`src/rtl/multi_slot_accumulator.sv`:
```
// Multi-slot accumulator: DEPTH slots of WIDTH+1 bits, one ADD/ACC/SUB/CLR
// per accepted command, registered result with valid/ready, sticky ovf.
//
// Ports:
//   clk, rst_n            clock, async active-low reset
//   in_valid/in_ready     command handshake (op, slot, a, b)
//   out_valid/out_ready   result handshake (result, out_slot)
//   ovf                   sticky per-slot carry/borrow flags
`timescale 1ns/1ps
module multi_slot_accumulator #(
  parameter int WIDTH = 4,
  parameter int DEPTH = 4,
  localparam int AW = $clog2(DEPTH)
) (
  input  logic             clk,
  input  logic             rst_n,
  input  logic             in_valid,
  output logic             in_ready,
  input  logic [1:0]       op,
  input  logic [AW-1:0]    slot,
  input  logic [WIDTH-1:0] a,
  input  logic [WIDTH-1:0] b,
  output logic             out_valid,
  input  logic             out_ready,
  output logic [WIDTH:0]   result,
  output logic [AW-1:0]    out_slot,
  output logic [DEPTH-1:0] ovf
);

  localparam logic [1:0] OP_ADD = 2'b00;
  localparam logic [1:0] OP_ACC = 2'b01;
  localparam logic [1:0] OP_SUB = 2'b10;
  localparam logic [1:0] OP_CLR = 2'b11;

  logic [WIDTH:0]   mem [DEPTH];
  logic [WIDTH-1:0] s;
  logic [WIDTH:0]   r;
  logic             acc;
  logic             is_add;
  logic             is_acc;
  logic             is_sub;
  logic             is_clr;

  assign in_ready = !out_valid | out_ready;
  assign acc      = in_valid & in_ready;

  assign is_add = (op == OP_ADD);
  assign is_acc = (op == OP_ACC);
  assign is_sub = (op == OP_SUB);
  assign is_clr = (op == OP_CLR);

  // Stored carry bit is never fed back as an operand.
  always_comb begin
    s = mem[slot][WIDTH-1:0];
    r = '0;
    unique case (1'b1)
      is_add:  r = {1'b0, a} + {1'b0, b};
      is_acc:  r = {1'b0, s} + {1'b0, a};
      is_sub:  r = {1'b0, s} - {1'b0, a};
      is_clr:  r = '0;
      default: r = '0;
    endcase
  end

  always_ff @(posedge clk or negedge rst_n) begin
    if (!rst_n) begin
      out_valid <= 1'b0;
      result    <= '0;
      out_slot  <= '0;
      ovf       <= '0;
      for (int i = 0; i < DEPTH; i++) begin
        mem[i] <= '0;
      end
    end else begin
      if (acc) begin
        mem[slot] <= r;
        result    <= r;
        out_slot  <= slot;
        out_valid <= 1'b1;
        if (is_clr) begin
          ovf[slot] <= 1'b0;
        end else if (r[WIDTH]) begin
          ovf[slot] <= 1'b1;
        end
      end else if (out_valid && out_ready) begin
        out_valid <= 1'b0;
      end
    end
  end

endmodule
```
`config.mk`:
```
export PLATFORM = asap7
export DESIGN_NAME = multi_slot_accumulator
export DESIGN_NICKNAME = d
export VERILOG_FILES = /design/src/rtl/multi_slot_accumulator.sv
export SDC_FILE = /design/constraint.sdc
export NUM_CORES = 1
export LEC_CHECK = 0
export BUFFER_PORTS_ARGS = -buffer_cell BUFx4_ASAP7_75t_R
export CORE_MARGIN = 0.75
export CORE_UTILIZATION = 24
export CORNER = TC
export CTS_CLUSTER_DIAMETER = 8
export DETAILED_ROUTE_END_ITERATION = 8
export HOLD_SLACK_MARGIN = 2.0
export PLACE_DENSITY = 0.42
export REMOVE_ABC_BUFFERS = 1
export SYNTH_ARGS = -nofsm -noshare
export SYNTH_HDL_FRONTEND = slang
export SYNTH_SLANG_ARGS = --single-unit
```
`constraint.sdc`:
```
# times in ps, capacitances in fF
create_clock -name clk -period 560 [get_ports clk]
set_input_delay 168 -clock clk [delete_from_list [all_inputs] [get_ports clk]]
set_output_delay 168 -clock clk [all_outputs]
set_load 0.5 [all_outputs]
```
; ---- Yosys cells after proc, flatten, opt, wreduce, memory -nomap -nowiden
; Index checks and enable logic that the tools add are counted.
[word_totals]
in_bits = 16
out_inout_bits = 13
elab_cells = 45
register_bits = 32
[op_classes]
reduce_logical = 8
n_addsub = 3
magnitude_cmp = 4
mux = 13
n_eq_ne = 3
bitwise = 6
[op_table]
columns = cell, n
row1 = 20-bit bitwise mux, 1
row2 = 4-bit 2-to-1 mux, 4
row3 = 5-bit one-hot mux with 3 select lines, 1
row4 = 4-bit by 4-bit adder with 5-bit output, 2
row5 = 5-bit binary-select mux with 2-bit select, 1
row6 = 5-bit demux with 2-bit select, 1
row7 = 5-bit 2-to-1 mux, 1
row8 = 4-bit by 4-bit subtractor with 5-bit output, 1
row9 = 4-bit AND, 1
row10 = 2-bit equality test (second input constant), 2
row11 = 4-bit NOT, 1
row12 = 4-bit OR, 1
row13 = 2-bit nonzero test, 2
row14 = 3-bit greater-or-equal comparator (second input constant), 1
row15 = 1-bit logical AND, 3
row16 = 2-bit by 3-bit < comparator with 1-bit output (second input constant), 1
row17 = 3-bit by 1-bit < comparator with 1-bit output (second input constant), 1
row18 = 1-bit 2-to-1 mux, 3
row19 = 2-bit NOT with 3-bit output, 1
row20 = 1-bit demux with 2-bit select, 1
row21 = 2-bit by 1-bit equality test with 1-bit output (second input constant), 1
row22 = 2-bit by 1-bit greater-or-equal comparator with 1-bit output (second input constant), 1
row23 = 2-bit logical NOT, 1
row24 = 2-bit AND reduction, 1
row25 = 3 further kinds, 3

; ---- Depth between registers and ports, before layout
; Gate-level depths: netlist of the first run.
[logic_depth]
ltp_word = 8
depth_mapped = 13
mapped_depth_nobuf = 11

; ---- Worst setup path after synthesis of the first run
; OpenSTA, ideal clock, no wires.
[synth_path]
path_kind = input to register
from = in slot[0]
to = reg mem[17] (netlist name)
stages = 12
path_slack_ps = 55.1
t_arrival_ps = 486.1
setup_ps = 18.9
t_required_ps = 541.1
path_cell_list = BUFx6f -> BUFx2 -> AND2x2 -> AO21x1 -> OR2x2 -> OA21x2 -> NAND2x1 -> FAx1 -> FAx1 -> AO21x1 -> AO22x1 -> OA21x2
[synth_between]
elab_chain_len = 7
[synth_rtl]
columns = item, line
row1 = "start, declared", 20  ; input logic [AW-1:0] slot,
row2 = 2-bit NOT with 3-bit output (not written as such) (*), "54, 76"
row3 = 5-bit binary-select mux with 2-bit select, 54  ; s = mem[slot][WIDTH-1:0];
row4 = 4-bit 2-to-1 mux (not written as such) (2 in series), 54
row5 = 4-bit by 4-bit subtractor with 5-bit output / 4-bit by 4-bit adder with 5-bit output (equally long branches), "59, 58"
row6 = 5-bit one-hot mux with 3 select lines, 56  ; unique case (1'b1)
row7 = 20-bit bitwise mux (*), 76  ; mem[slot] <= r;
row8 = "end signal, assigned by index", 76
row9 = "end, declared", 35  ; logic [WIDTH:0] mem [DEPTH];
; Every way passes the cells marked *; elsewhere a longest branch is shown, timed or not. The select of a mux whose other input is x is not followed.
; A chain may end at the register's enable or synchronous reset.

; ---- Worst setup path in the final report of the first run
; Same ends and word-level chain as after synthesis.

==> metrics.txt, run 1 <==
die area 158 um^2; R2R Path Start mem[10]$_DFFE_PN0P_; xor/xnor share of the synthesized area 5.04%; first-pass GRT wire length 1030 um; Synth Warn # 1; CTS Sinks 28; Worst Setup End Kind register; max cap viols 0; setup bufs post-CTS 0; area grow syn2layout 19.0%; Hold Fails Final Rpt 0; M3 Wirelength 289 um; FF+latch count, synth 28; syn_area_per_cell 0.132 um^2; GR Overflow Total 0; post-route ant nets 0; Max VDD drop 1.74 mV; Synth top area share 36.0%; crit path kind input port to register; Power Total 214 uW; hold_ws 68.6 ps; Row Count 40; hold buffers post-CTS 0; Hold Crit Endpoint out_slot[0]$_DFFE_PN0P_; post-cts gate resize count 0; via count 2063; Seq/Total Area, Yosys 36.0%; Synth Cell Area 29.5 um^2; Leakage 0.0228 uW; core area 120 um^2; cell area after layout 35.1 um^2; Simple-Gate Fraction of Synth Area 19.4%; Die Span Y 12.6 um; CTS tree done; slew margin rel. 71.5%; clk root buf BUFx4; CTS Buf Count 3; max frequency 2200 MHz; Worst path max stage delay 63 ps; Placement Cell Area 34.6 um^2; worst r2r dst mem[17]$_DFFE_PN0P_; Worst-Margin Slew 91.2 ps; post-synthesis adder-cell area fraction 4.10%; largest net degree at the start of global routing 29; Final Skew 3.21 ps; outcome completed; Slew Viols, Final 0; Worst-path clk slew 29 ps; # setup viols final 0; Starting Density 24.7%; routed length on M2 294 um; Total GRT Usage 5.01%; main combinational cell family by area after synthesis compound AO/OA/AOI/OAI gates; Worst-Skew Late Latency 56 ps; CP Cell Sequence BUFx4 > AND2x2 > AO21x1 > OR2x2 > OA21x2 > NAND2x1 > FAx1 > FAx1 > AO21x1 > AO22x1 > OA21x2; vias in the first global route 1959; Yosys top cell by area DFFASRHQNx1; Compound-Gate Fraction of Synth Area 26.2%; Routed WL 630 um; post-synth cell types 35; Avg Vias per Cell 5.91; Final nets 290; diode count 0; flop2flop setup slack 189 ps; DR DRC count 0; Worst Path Max Fanout 17; crit path DAT 496 ps; hold_sp out_slot[0]$_DFFE_PN0P_; Max Buffers Root-to-Sink 2; fillers 569; DRT Pass-1 Iters 2; GPL Wtd Cong 0.546; crit path max-delay cell type FAx1; required time worst endpoint 600 ps; Final min period 455 ps; setup TNS 0 ps; hold depth 2; R2R cell count 10; period utilization 81.3%; ratio of cells with drive above 1 in the final layout 37.2%; Post-DP HPWL 476 um; WL M4 35 um; P per Cell Area 6090 mW/mm^2; CP Launch Type input port; Min-Delay Path Class register to register; 1st-iter DRT viols 41; H-tree depth 1; Primary FF master, synth DFFASRHQNx1; Cells after Synth 224; io pins 29; unrepaired setup endpoints after global routing no; Async S/R FF share, synth 100%; WL/cell 1.81 um; ranking of synthesized cells by area DFFASRHQNx1 (36%), NAND2x1 (9.8%), OA21x2 (9.3%); # port buffers 28; Die Width 12.6 um
==> flip-flops by register name (all words and copies together), names as in the netlist <==
name / cells
out_valid: 1
result: 5
ovf: 4
mem: 16
out_slot: 2
==> worst max-delay path by stage <==
stage / cells after the start / slack [ps] / from / endpoint
after detailed placement: 11 / 44 / slot[0] / mem[17]$_DFFE_PN0P_
after CTS: 11 / 105 / slot[0] / mem[17]$_DFFE_PN0P_
after floorplan: 10 / 102 / slot[0] / mem[17]$_DFFE_PN0P_
after global routing: 11 / 91 / slot[0] / mem[17]$_DFFE_PN0P_
after global placement: 11 / 47 / slot[0] / mem[17]$_DFFE_PN0P_
final: 11 / 105 / slot[0] / mem[17]$_DFFE_PN0P_
==> routing by layer <==
layer | share of wire (%) | global-route usage, % | vias up
M5 | 1.6 | 1.20 | 0
M4 | 5.6 | 1.23 | 10
M2 | 47 | 12.8 | 1173
M7 | 0 | 0 | -
M3 | 46 | 9.33 | 88
M6 | 0 | 0 | 0
M1 | - | - | 792
==> through the flow <==
stage               util [%]  worst slack (ps)  instances
detailed placement      28.9              44.4        345
global route            29.3              91.2        349
finish                  29.3               105        349
global placement        28.9              47.1        345
CTS                     29.3               105        349
floorplan                  -               102        236
==> cells in the final DEF (no fill, tap or decap), drive strengths merged, types with 4 or more instances in the layout <==
master	n
OAI21	5
AO21	19
TIEHI	28
NAND2	33
DFFASRHQN	28
BUF	33
INV	28
FA	4
OR3	6
OA21	27
OA211	9
OR2	7
AOI21	4
AND2	7
XNOR2	7
==> synth_stat cells (3+ instances only) <==
master,n
BUFx2,10
OAI21x1,5
DFFASRHQNx1,28
OR2x2,7
OA211x2,9
NOR2x1,3
NAND2x1,33
FAx1,4
MAJx2,3
OR3x1,6
XNOR2x1,3
AND2x2,7
INVx1,23
INVx2,3
XNOR2x2,4
OA21x2,27
AOI21x1,4
BUFx6f,3
AO21x1,19
==> power by group <==
part	leakage (uW)	internal (uW)	switching, uW
clock network	0.000597	15.8	18.3
logic	0.0172	53.0	43.1
registers	0.00504	71.8	11.5
==> critical path: cells and delay by family <==
family	cells	cell delay (ps)
AND/OR/NAND/NOR	3	58
buffers and inverters	1	33
AO/OA/AOI/OAI	5	130
adder cells (fa/ha/maj)	2	103
==> area by class of cell <==
type	count	area, um^2	area share [%]
clock buffer	4	0.481	1.37
tap	80	2.33	6.65
sequential	28	10.6	30.3
multi-input combinational	152	16.1	46.0
timing repair buffer	29	2.95	8.40
tie	28	1.22	3.49
inverter	28	1.34	3.82
==> cells by family after synthesis <==
family,Yosys count
AND/OR/NAND/NOR,64
adder cells (fa/ha/maj),7
AO/OA/AOI/OAI,72
XOR/XNOR,9
other,1
flip-flops,28
buffers and inverters,43
Note: power is estimated with default switching activity, not from simulation.
==> run 2: changes to the inputs <==
--- a/config.mk
+++ b/config.mk
@@ -5,6 +5,7 @@
 export SDC_FILE = /design/constraint.sdc
 export NUM_CORES = 1
 export LEC_CHECK = 0
+export ABC_AREA = 1
 export BUFFER_PORTS_ARGS = -buffer_cell BUFx4_ASAP7_75t_R
 export CORE_MARGIN = 0.75
 export CORE_UTILIZATION = 24
==> constraint.sdc (replaced) <==
# times in ps, capacitances in fF
create_clock -name clk -period 458 [get_ports clk]
set_input_delay 137.4 -clock clk [delete_from_list [all_inputs] [get_ports clk]]
set_output_delay 137.4 -clock clk [all_outputs]
set_load 0.5 [all_outputs]
==> metrics.txt, run 2 <==
Worst-Skew Late Latency 59 ps (was 56 ps); most used cell, CP FAx1; post-synth cell types 29 (was 35); Worst Path Max Fanout 9 (was 17); Row Count 40 (unchanged); crit path max-delay cell type FAx1 (unchanged); GPL Wtd Cong 0.540 (was 0.546); die area 155 um^2 (was 158 um^2); hold buffers post-CTS 0 (unchanged); setup bufs post-CTS 0 (unchanged); grt M3 use 10.5% (was 9.33%); Worst path max stage delay 68 ps (was 63 ps); syn_area_per_cell 0.126 um^2 (was 0.132 um^2); Synth top area share 37.0% (was 36.0%); CP Launch Type input port (unchanged); Seq/Total Area, Yosys 37.0% (was 36.0%); Primary FF master, synth DFFASRHQNx1 (unchanged); ranking of synthesized cells by area DFFASRHQNx1 (37%), INVx1 (8.5%), AOI21x1 (5.7%) (was DFFASRHQNx1 (36%), NAND2x1 (9.8%), OA21x2 (9.3%)); io pins 29 (unchanged); max frequency 2480 MHz; P per Cell Area 7150 mW/mm^2 (was 6090 mW/mm^2); CP Cell Sequence BUFx4 > AND2x2 > AO22x1 > AO221x1 > FAx1 > FAx1 > AOI22x1 > NOR2x1 > AO32x1 (was BUFx4 > AND2x2 > AO21x1 > OR2x2 > OA21x2 > NAND2x1 > FAx1 > FAx1 > AO21x1 > AO22x1 > OA21x2); DRT Pass-1 Iters 2 (unchanged); period utilization 88.2%; Final Skew 4.94 ps (was 3.21 ps); Slew Viols, Final 0 (unchanged); 1st-iter DRT viols 20 (was 41); Largest register FFs 16 (unchanged); vias in the first global route 2003 (was 1959); Hold Fails Final Rpt 0 (unchanged); hold depth 1 (was 2); Min-Delay Path Class register to register (unchanged); # setup viols final 0 (unchanged); GR Util M4 1.16% (was 1.23%); most frequent cells after synthesis INVx1 (56), DFFASRHQNx1 (28), NOR2x1 (18), AOI21x1 (14), NAND2x1 (14) (was NAND2x1 (33), DFFASRHQNx1 (28), OA21x2 (27), INVx1 (23), AO21x1 (19)); fin cells 373 (was 349); fillers 622 (was 569); most frequent cells in the layout INVx1 (56), BUFx4 (31), DFFASRHQNx1 (28), TIEHIx1 (28), NOR2x1 (18) (was NAND2x1 (33), BUFx4 (31), DFFASRHQNx1 (28), TIEHIx1 (28), OA21x2 (27)); R2R cell count 9 (was 10); core area 118 um^2 (was 120 um^2); area grow syn2layout 24.9% (was 19.0%); outcome completed (unchanged); post-cts gate resize count 0 (unchanged); GRT busiest layer M2 (unchanged); Starting Density 24.4% (was 24.7%); CTS tree done (unchanged); top-count cell post-synth INVx1 (was NAND2x1); Biggest register mem (unchanged); FF+latch count, synth 28 (unchanged); GR Overflow Total 0 (unchanged); slew margin rel. 66.1% (was 71.5%); worst r2r dst mem[12]$_DFFE_PN0P_ (was mem[17]$_DFFE_PN0P_); DP Cell Count 369 (was 345); Setup crit start slot[0] (unchanged); unrepaired setup endpoints after global routing no (unchanged); ratio of cells with drive above 1 in the final layout 27.6% (was 37.2%); Cells after Synth 227 (was 224); flop2flop setup slack 106 ps (was 189 ps); post-route ant nets 0 (unchanged); Synth Warn # 1 (unchanged); Worst-Margin Slew 108 ps (was 91.2 ps); Worst-path clk slew 32 ps (was 29 ps); Post-DP HPWL 492 um (was 476 um); Total GRT Usage 5.25% (was 5.01%); Max VDD drop 1.73 mV (was 1.74 mV); GR Layer Usage M2 12.7% (was 12.8%); Avg Vias per Cell 5.41 (was 5.91); H-tree depth 1 (unchanged); Synth Cell Area 28.7 um^2 (was 29.5 um^2); # port buffers 28 (unchanged); Power Total 256 uW (was 214 uW); most common cell after layout, fill and taps aside INVx1 (was NAND2x1); clk root buf BUFx4 (unchanged); Largest regs mem: 16 flops, result: 5 flops, ovf: 4 flops (unchanged); first-pass GRT wire length 1010 um (was 1030 um); crit path kind input port to register (unchanged); diode count 0 (unchanged); CTS Buf Count 3 (unchanged); Die Span Y 12.4 um (was 12.6 um); Routed WL 611 um (was 630 um); Max Buffers Root-to-Sink 2 (unchanged); Worst Setup EP mem[2]$_DFFE_PN0P_ (was mem[17]$_DFFE_PN0P_); crit path DAT 458 ps (was 496 ps); R2R Path Start mem[15]$_DFFE_PN0P_ (was mem[10]$_DFFE_PN0P_); largest net degree at the start of global routing 29 (unchanged); hold_ws 56.0 ps (was 68.6 ps); max cap viols 0 (unchanged); Worst Setup End Kind register (unchanged); CTS Sinks 28 (unchanged); via count 2018 (was 2063); Final min period 404 ps; Leakage 0.0229 uW (was 0.0228 uW); WL/cell 1.64 um (was 1.81 um); required time worst endpoint 512 ps (was 600 ps); Yosys top cell by area DFFASRHQNx1 (unchanged); Async S/R FF share, synth 100% (unchanged); Final nets 314 (was 290); DR DRC count 0 (unchanged); Die Width 12.4 um (was 12.6 um)
[run 2: cell types whose count changed after synthesis, moves of 6 or more]
cell / change
INVx1: +33
OA21x2: -22
AO32x1: +10
OA211x2: -9
BUFx2: -7
AOI21x1: +10
OR2x2: -7
NOR2x1: +15
AND3x1: +10
NAND2x1: -19
NAND2x2: +6
OR3x1: -6
AO21x1: -6
[run 2: area by class of cell]
cell class / instances / area, um^2 / area share [%]
inverter: 59 / 2.64 / 7.36
tie: 28 / 1.22 / 3.42
sequential: 28 / 10.6 / 29.6
multi-input combinational: 131 / 14.5 / 40.4
clock buffer: 3 / 0.306 / 0.854
tap: 80 / 2.33 / 6.51
clock inverter: 1 / 0.0729 / 0.203
timing repair buffer: 43 / 4.17 / 11.6
[run 2: worst min-delay path by stage]
stage,from,end
final,ovf[2]$_DFFE_PN0P_,ovf[2]$_DFFE_PN0P_
after global routing,ovf[0]$_DFFE_PN0P_,ovf[0]$_DFFE_PN0P_
after CTS,ovf[2]$_DFFE_PN0P_,ovf[2]$_DFFE_PN0P_
after detailed placement,ovf[0]$_DFFE_PN0P_,ovf[0]$_DFFE_PN0P_
after global placement,ovf[2]$_DFFE_PN0P_,ovf[2]$_DFFE_PN0P_
after floorplan,ovf[1]$_DFFE_PN0P_,ovf[1]$_DFFE_PN0P_
[run 2: report_power, final]
group | leakage (uW) | internal [uW] | total, uW | switching (uW)
logic | 0.0177 | 58.0 | 120 | 62.0
registers | 0.00476 | 90.6 | 99.2 | 8.62
clock network | 0.000435 | 13.0 | 37.1 | 24.2
total | 0.0229 | 162 | 256 | 94.8
[run 2: kinds of logic after synthesis]
family                     share of synthesized area, %
other                                             0.152
DFF                                                37.0
AOI/OAI and AO/OA                                  22.5
buffers and inverters                              12.4
xor gates and xnor gates                           3.35
and+or+nand+nor                                    21.8
adders and majority gates                          2.85
[run 2: worst max-delay path, delay by kind of cell]
| family | cells | cell delay [ps] |
|---|---|---|
| AND/OR/NAND/NOR | 2 | 49 |
| buffers and inverters | 1 | 30 |
| AO/OA/AOI/OAI | 4 | 128 |
| adder cells (fa/ha/maj) | 2 | 111 |
[run 2: through the flow]
step / cell area [um^2] / TNS, ps / setup WS [ps] / utilization (%)
after global placement: 35.5 / -19.6 / -5.18 / 30.1
after CTS: 35.8 / 0 / 56.7 / 30.4
after detailed placement: 35.5 / -24.4 / -6.12 / 30.1
final: 35.8 / 0 / 54.0 / 30.4
after global routing: 35.8 / 0 / 43.4 / 30.4
after floorplan: 29.0 / 0 / 37.5 / -
[run 2: layer usage]
layer	routed length, um	vias to the layer above
M1	-	808
M2	265	1117
M3	303	74
M4	27	19
M5	15	0
M6	0	0
M7	0	-
==> run 3: changes to the inputs <==
--- a/config.mk
+++ b/config.mk
@@ -5,8 +5,7 @@
 export SDC_FILE = /design/constraint.sdc
 export NUM_CORES = 1
 export LEC_CHECK = 0
-export ABC_AREA = 1
-export BUFFER_PORTS_ARGS = -buffer_cell BUFx4_ASAP7_75t_R
+export BUFFER_PORTS_ARGS = -buffer_cell BUFx2_ASAP7_75t_R
 export CORE_MARGIN = 0.75
 export CORE_UTILIZATION = 24
 export CORNER = TC
==> metrics.txt, run 3 (synthesized netlist as in run 1, its figures left out) <==
setup bufs post-CTS 0 (unchanged); Avg Vias per Cell 5.71 (was 5.41); Psw 88.8 uW (was 94.8 uW); DRT Pass-1 Iters 3 (was 2); combinational fraction of design power 46.6% (was 46.8%); core area 120 um^2 (was 118 um^2); Die Width 12.6 um (was 12.4 um); max cap viols 0 (unchanged); Die Span Y 12.6 um (was 12.4 um); GR Overflow Total 0 (unchanged); required time worst endpoint 497 ps (was 512 ps); first-pass GRT wire length 1000 um (was 1010 um); 1st-iter DRT viols 45 (was 20); GPL Wtd Cong 0.529 (was 0.540); Power Total 253 uW (was 256 uW); Routed WL 616 um (was 611 um); most common cell after layout, fill and taps aside NAND2x1 (was INVx1); internal cell power 164 uW (was 162 uW); via count 2068 (was 2018); Min-Delay Path Class register to register (unchanged); Row Count 40 (unchanged); area grow syn2layout 20.2% (was 24.9%); P per Cell Area 7150 mW/mm^2 (about the same); Worst Setup End Kind register (unchanged); Total GRT Usage 4.86% (was 5.25%); Post-DP HPWL 484 um (was 492 um); Final min period 405 ps (was 404 ps); vias in the first global route 1964 (was 2003); Leakage 0.0226 uW (was 0.0229 uW); CTS Buf Count 3 (unchanged); largest net degree at the start of global routing 29 (unchanged); Worst Path Max Fanout 7 (was 9); fin cells 362 (was 373); max frequency 2470 MHz (was 2480 MHz); Final Skew 2.92 ps (was 4.94 ps); CP Launch Type input port (unchanged); Worst path max stage delay 62 ps (was 68 ps); unrepaired setup endpoints after global routing no (unchanged); post-route ant nets 0 (unchanged); DP Cell Count 359 (was 369); slew margin rel. 60.2% (was 66.1%); setup TNS 0 ps (unchanged); die area 158 um^2 (was 155 um^2); Final WS setup 52.8 ps (was 54.0 ps); crit path DAT 444 ps (was 458 ps); # setup viols final 0 (unchanged); register area 10.6 um^2 (unchanged); Largest register FFs 16 (unchanged); # port buffers 28 (unchanged); Biggest register mem (unchanged); crit path kind input port to register (unchanged); crit path max-delay cell type FAx1 (unchanged); most frequent cells in the layout NAND2x1 (33), BUFx2 (28), DFFASRHQNx1 (28), TIEHIx1 (28), OA21x2 (27) (was INVx1 (56), BUFx4 (31), DFFASRHQNx1 (28), TIEHIx1 (28), NOR2x1 (18)); Hold Fails Final Rpt 0 (unchanged); fillers 584 (was 622); H-tree depth 1 (unchanged); Max VDD drop 1.96 mV (was 1.73 mV); CTS Sinks 28 (unchanged); Multi-input gate area 16.1 um^2 (was 14.5 um^2); Worst-path clk slew 28 ps (was 32 ps); WL/cell 1.70 um (was 1.64 um); ratio of cells with drive above 1 in the final layout 40.1% (was 27.6%); Slew Viols, Final 0 (unchanged); post-cts gate resize count 0 (unchanged); CTS tree done (unchanged); period utilization 88.5% (was 88.2%); Final nets 304 (was 314); Clk pwr share 13.3% (was 14.5%); io pins 29 (unchanged); hold buffers post-CTS 0 (unchanged); setup slack at placement -7.92 ps (was -6.12 ps); Worst-Skew Late Latency 55 ps (was 59 ps); switching share of power 35.1% (was 37.0%); Max Buffers Root-to-Sink 2 (unchanged); Worst-Margin Slew 127 ps (was 108 ps); Largest regs mem: 16 flops, result: 5 flops, ovf: 4 flops (unchanged); Flop pwr share 40.1% (was 38.7%); outcome completed (unchanged); CP Cell Sequence BUFx2 > BUFx3 > NAND2x1 > OA211x2 > AO21x1 > FAx1 > FAx1 > AO21x1 > AO22x1 > OA21x2 (was BUFx4 > AND2x2 > AO22x1 > AO221x1 > FAx1 > FAx1 > AOI22x1 > NOR2x1 > AO32x1); DR DRC count 0 (unchanged); Starting Density 24.7% (was 24.4%); diode count 0 (unchanged); clk root buf BUFx4 (unchanged)
-- run 3: area by class of cell --
cell class	count	share of cell area, %
Tap cell	80	6.58
Clock buffer	3	0.864
Tie cell	28	3.46
Inverter	28	3.79
Multi-Input combinational cell	152	45.6
Sequential cell	28	30.0
Timing Repair Buffer	43	9.79
-- run 3: critical path: cells and delay by family --
family / cells / cell delay (ps)
AO/OA/AOI/OAI: 5 / 153
adder cells (fa/ha/maj): 2 / 98
buffers and inverters: 2 / 46
AND/OR/NAND/NOR: 1 / 7
-- run 3: worst paths after layout --
path,slack (ps),depth (start not counted),from,endpoint
min reg2reg,69,2,mem[10]$_DFFE_PN0P_,mem[10]$_DFFE_PN0P_
min,69,2,mem[10]$_DFFE_PN0P_,mem[10]$_DFFE_PN0P_
max,53,10,slot[0],mem[2]$_DFFE_PN0P_
max in group asynchronous,332,1,rst_n,mem[17]$_DFFE_PN0P_
max reg2reg,98,10,mem[10]$_DFFE_PN0P_,mem[12]$_DFFE_PN0P_
min in group asynchronous,99,1,rst_n,mem[16]$_DFFE_PN0P_
-- run 3: stage by stage --
| step | utilization [%] | cell area [um^2] | hold slack (ps) |
|---|---|---|---|
| floorplan | - | 29.3 | 68.3 |
| detailed placement | 29.4 | 35.1 | 70.3 |
| finish | 29.6 | 35.4 | 68.8 |
| global placement | 29.4 | 35.1 | 70.5 |
| global route | 29.6 | 35.4 | 70.7 |
| CTS | 29.6 | 35.4 | 68.8 |
-- run 3: per-layer routing --
layer / part of all wire, % / vias to the layer above / GRT usage [%] / wire (um)
M6: 0 / 0 / 0 / 0
M1: - / 818 / - / -
M4: 4.5 / 7 / 1.28 / 28
M7: 0 / - / 0 / 0
M3: 46 / 70 / 9.20 / 282
M5: 0.81 / 0 / 0.791 / 5
M2: 49 / 1173 / 12.4 / 299
-- run 3: power groups by stage --
stage / clock network, uW / registers [uW] / logic (uW)
finish: 33.7 / 102 / 118
global route: 37.0 / 103 / 126
CTS: 35.0 / 102 / 119
detailed placement: 0 / 104 / 119
global placement: 0 / 104 / 119
floorplan: 0 / 102 / 91.0
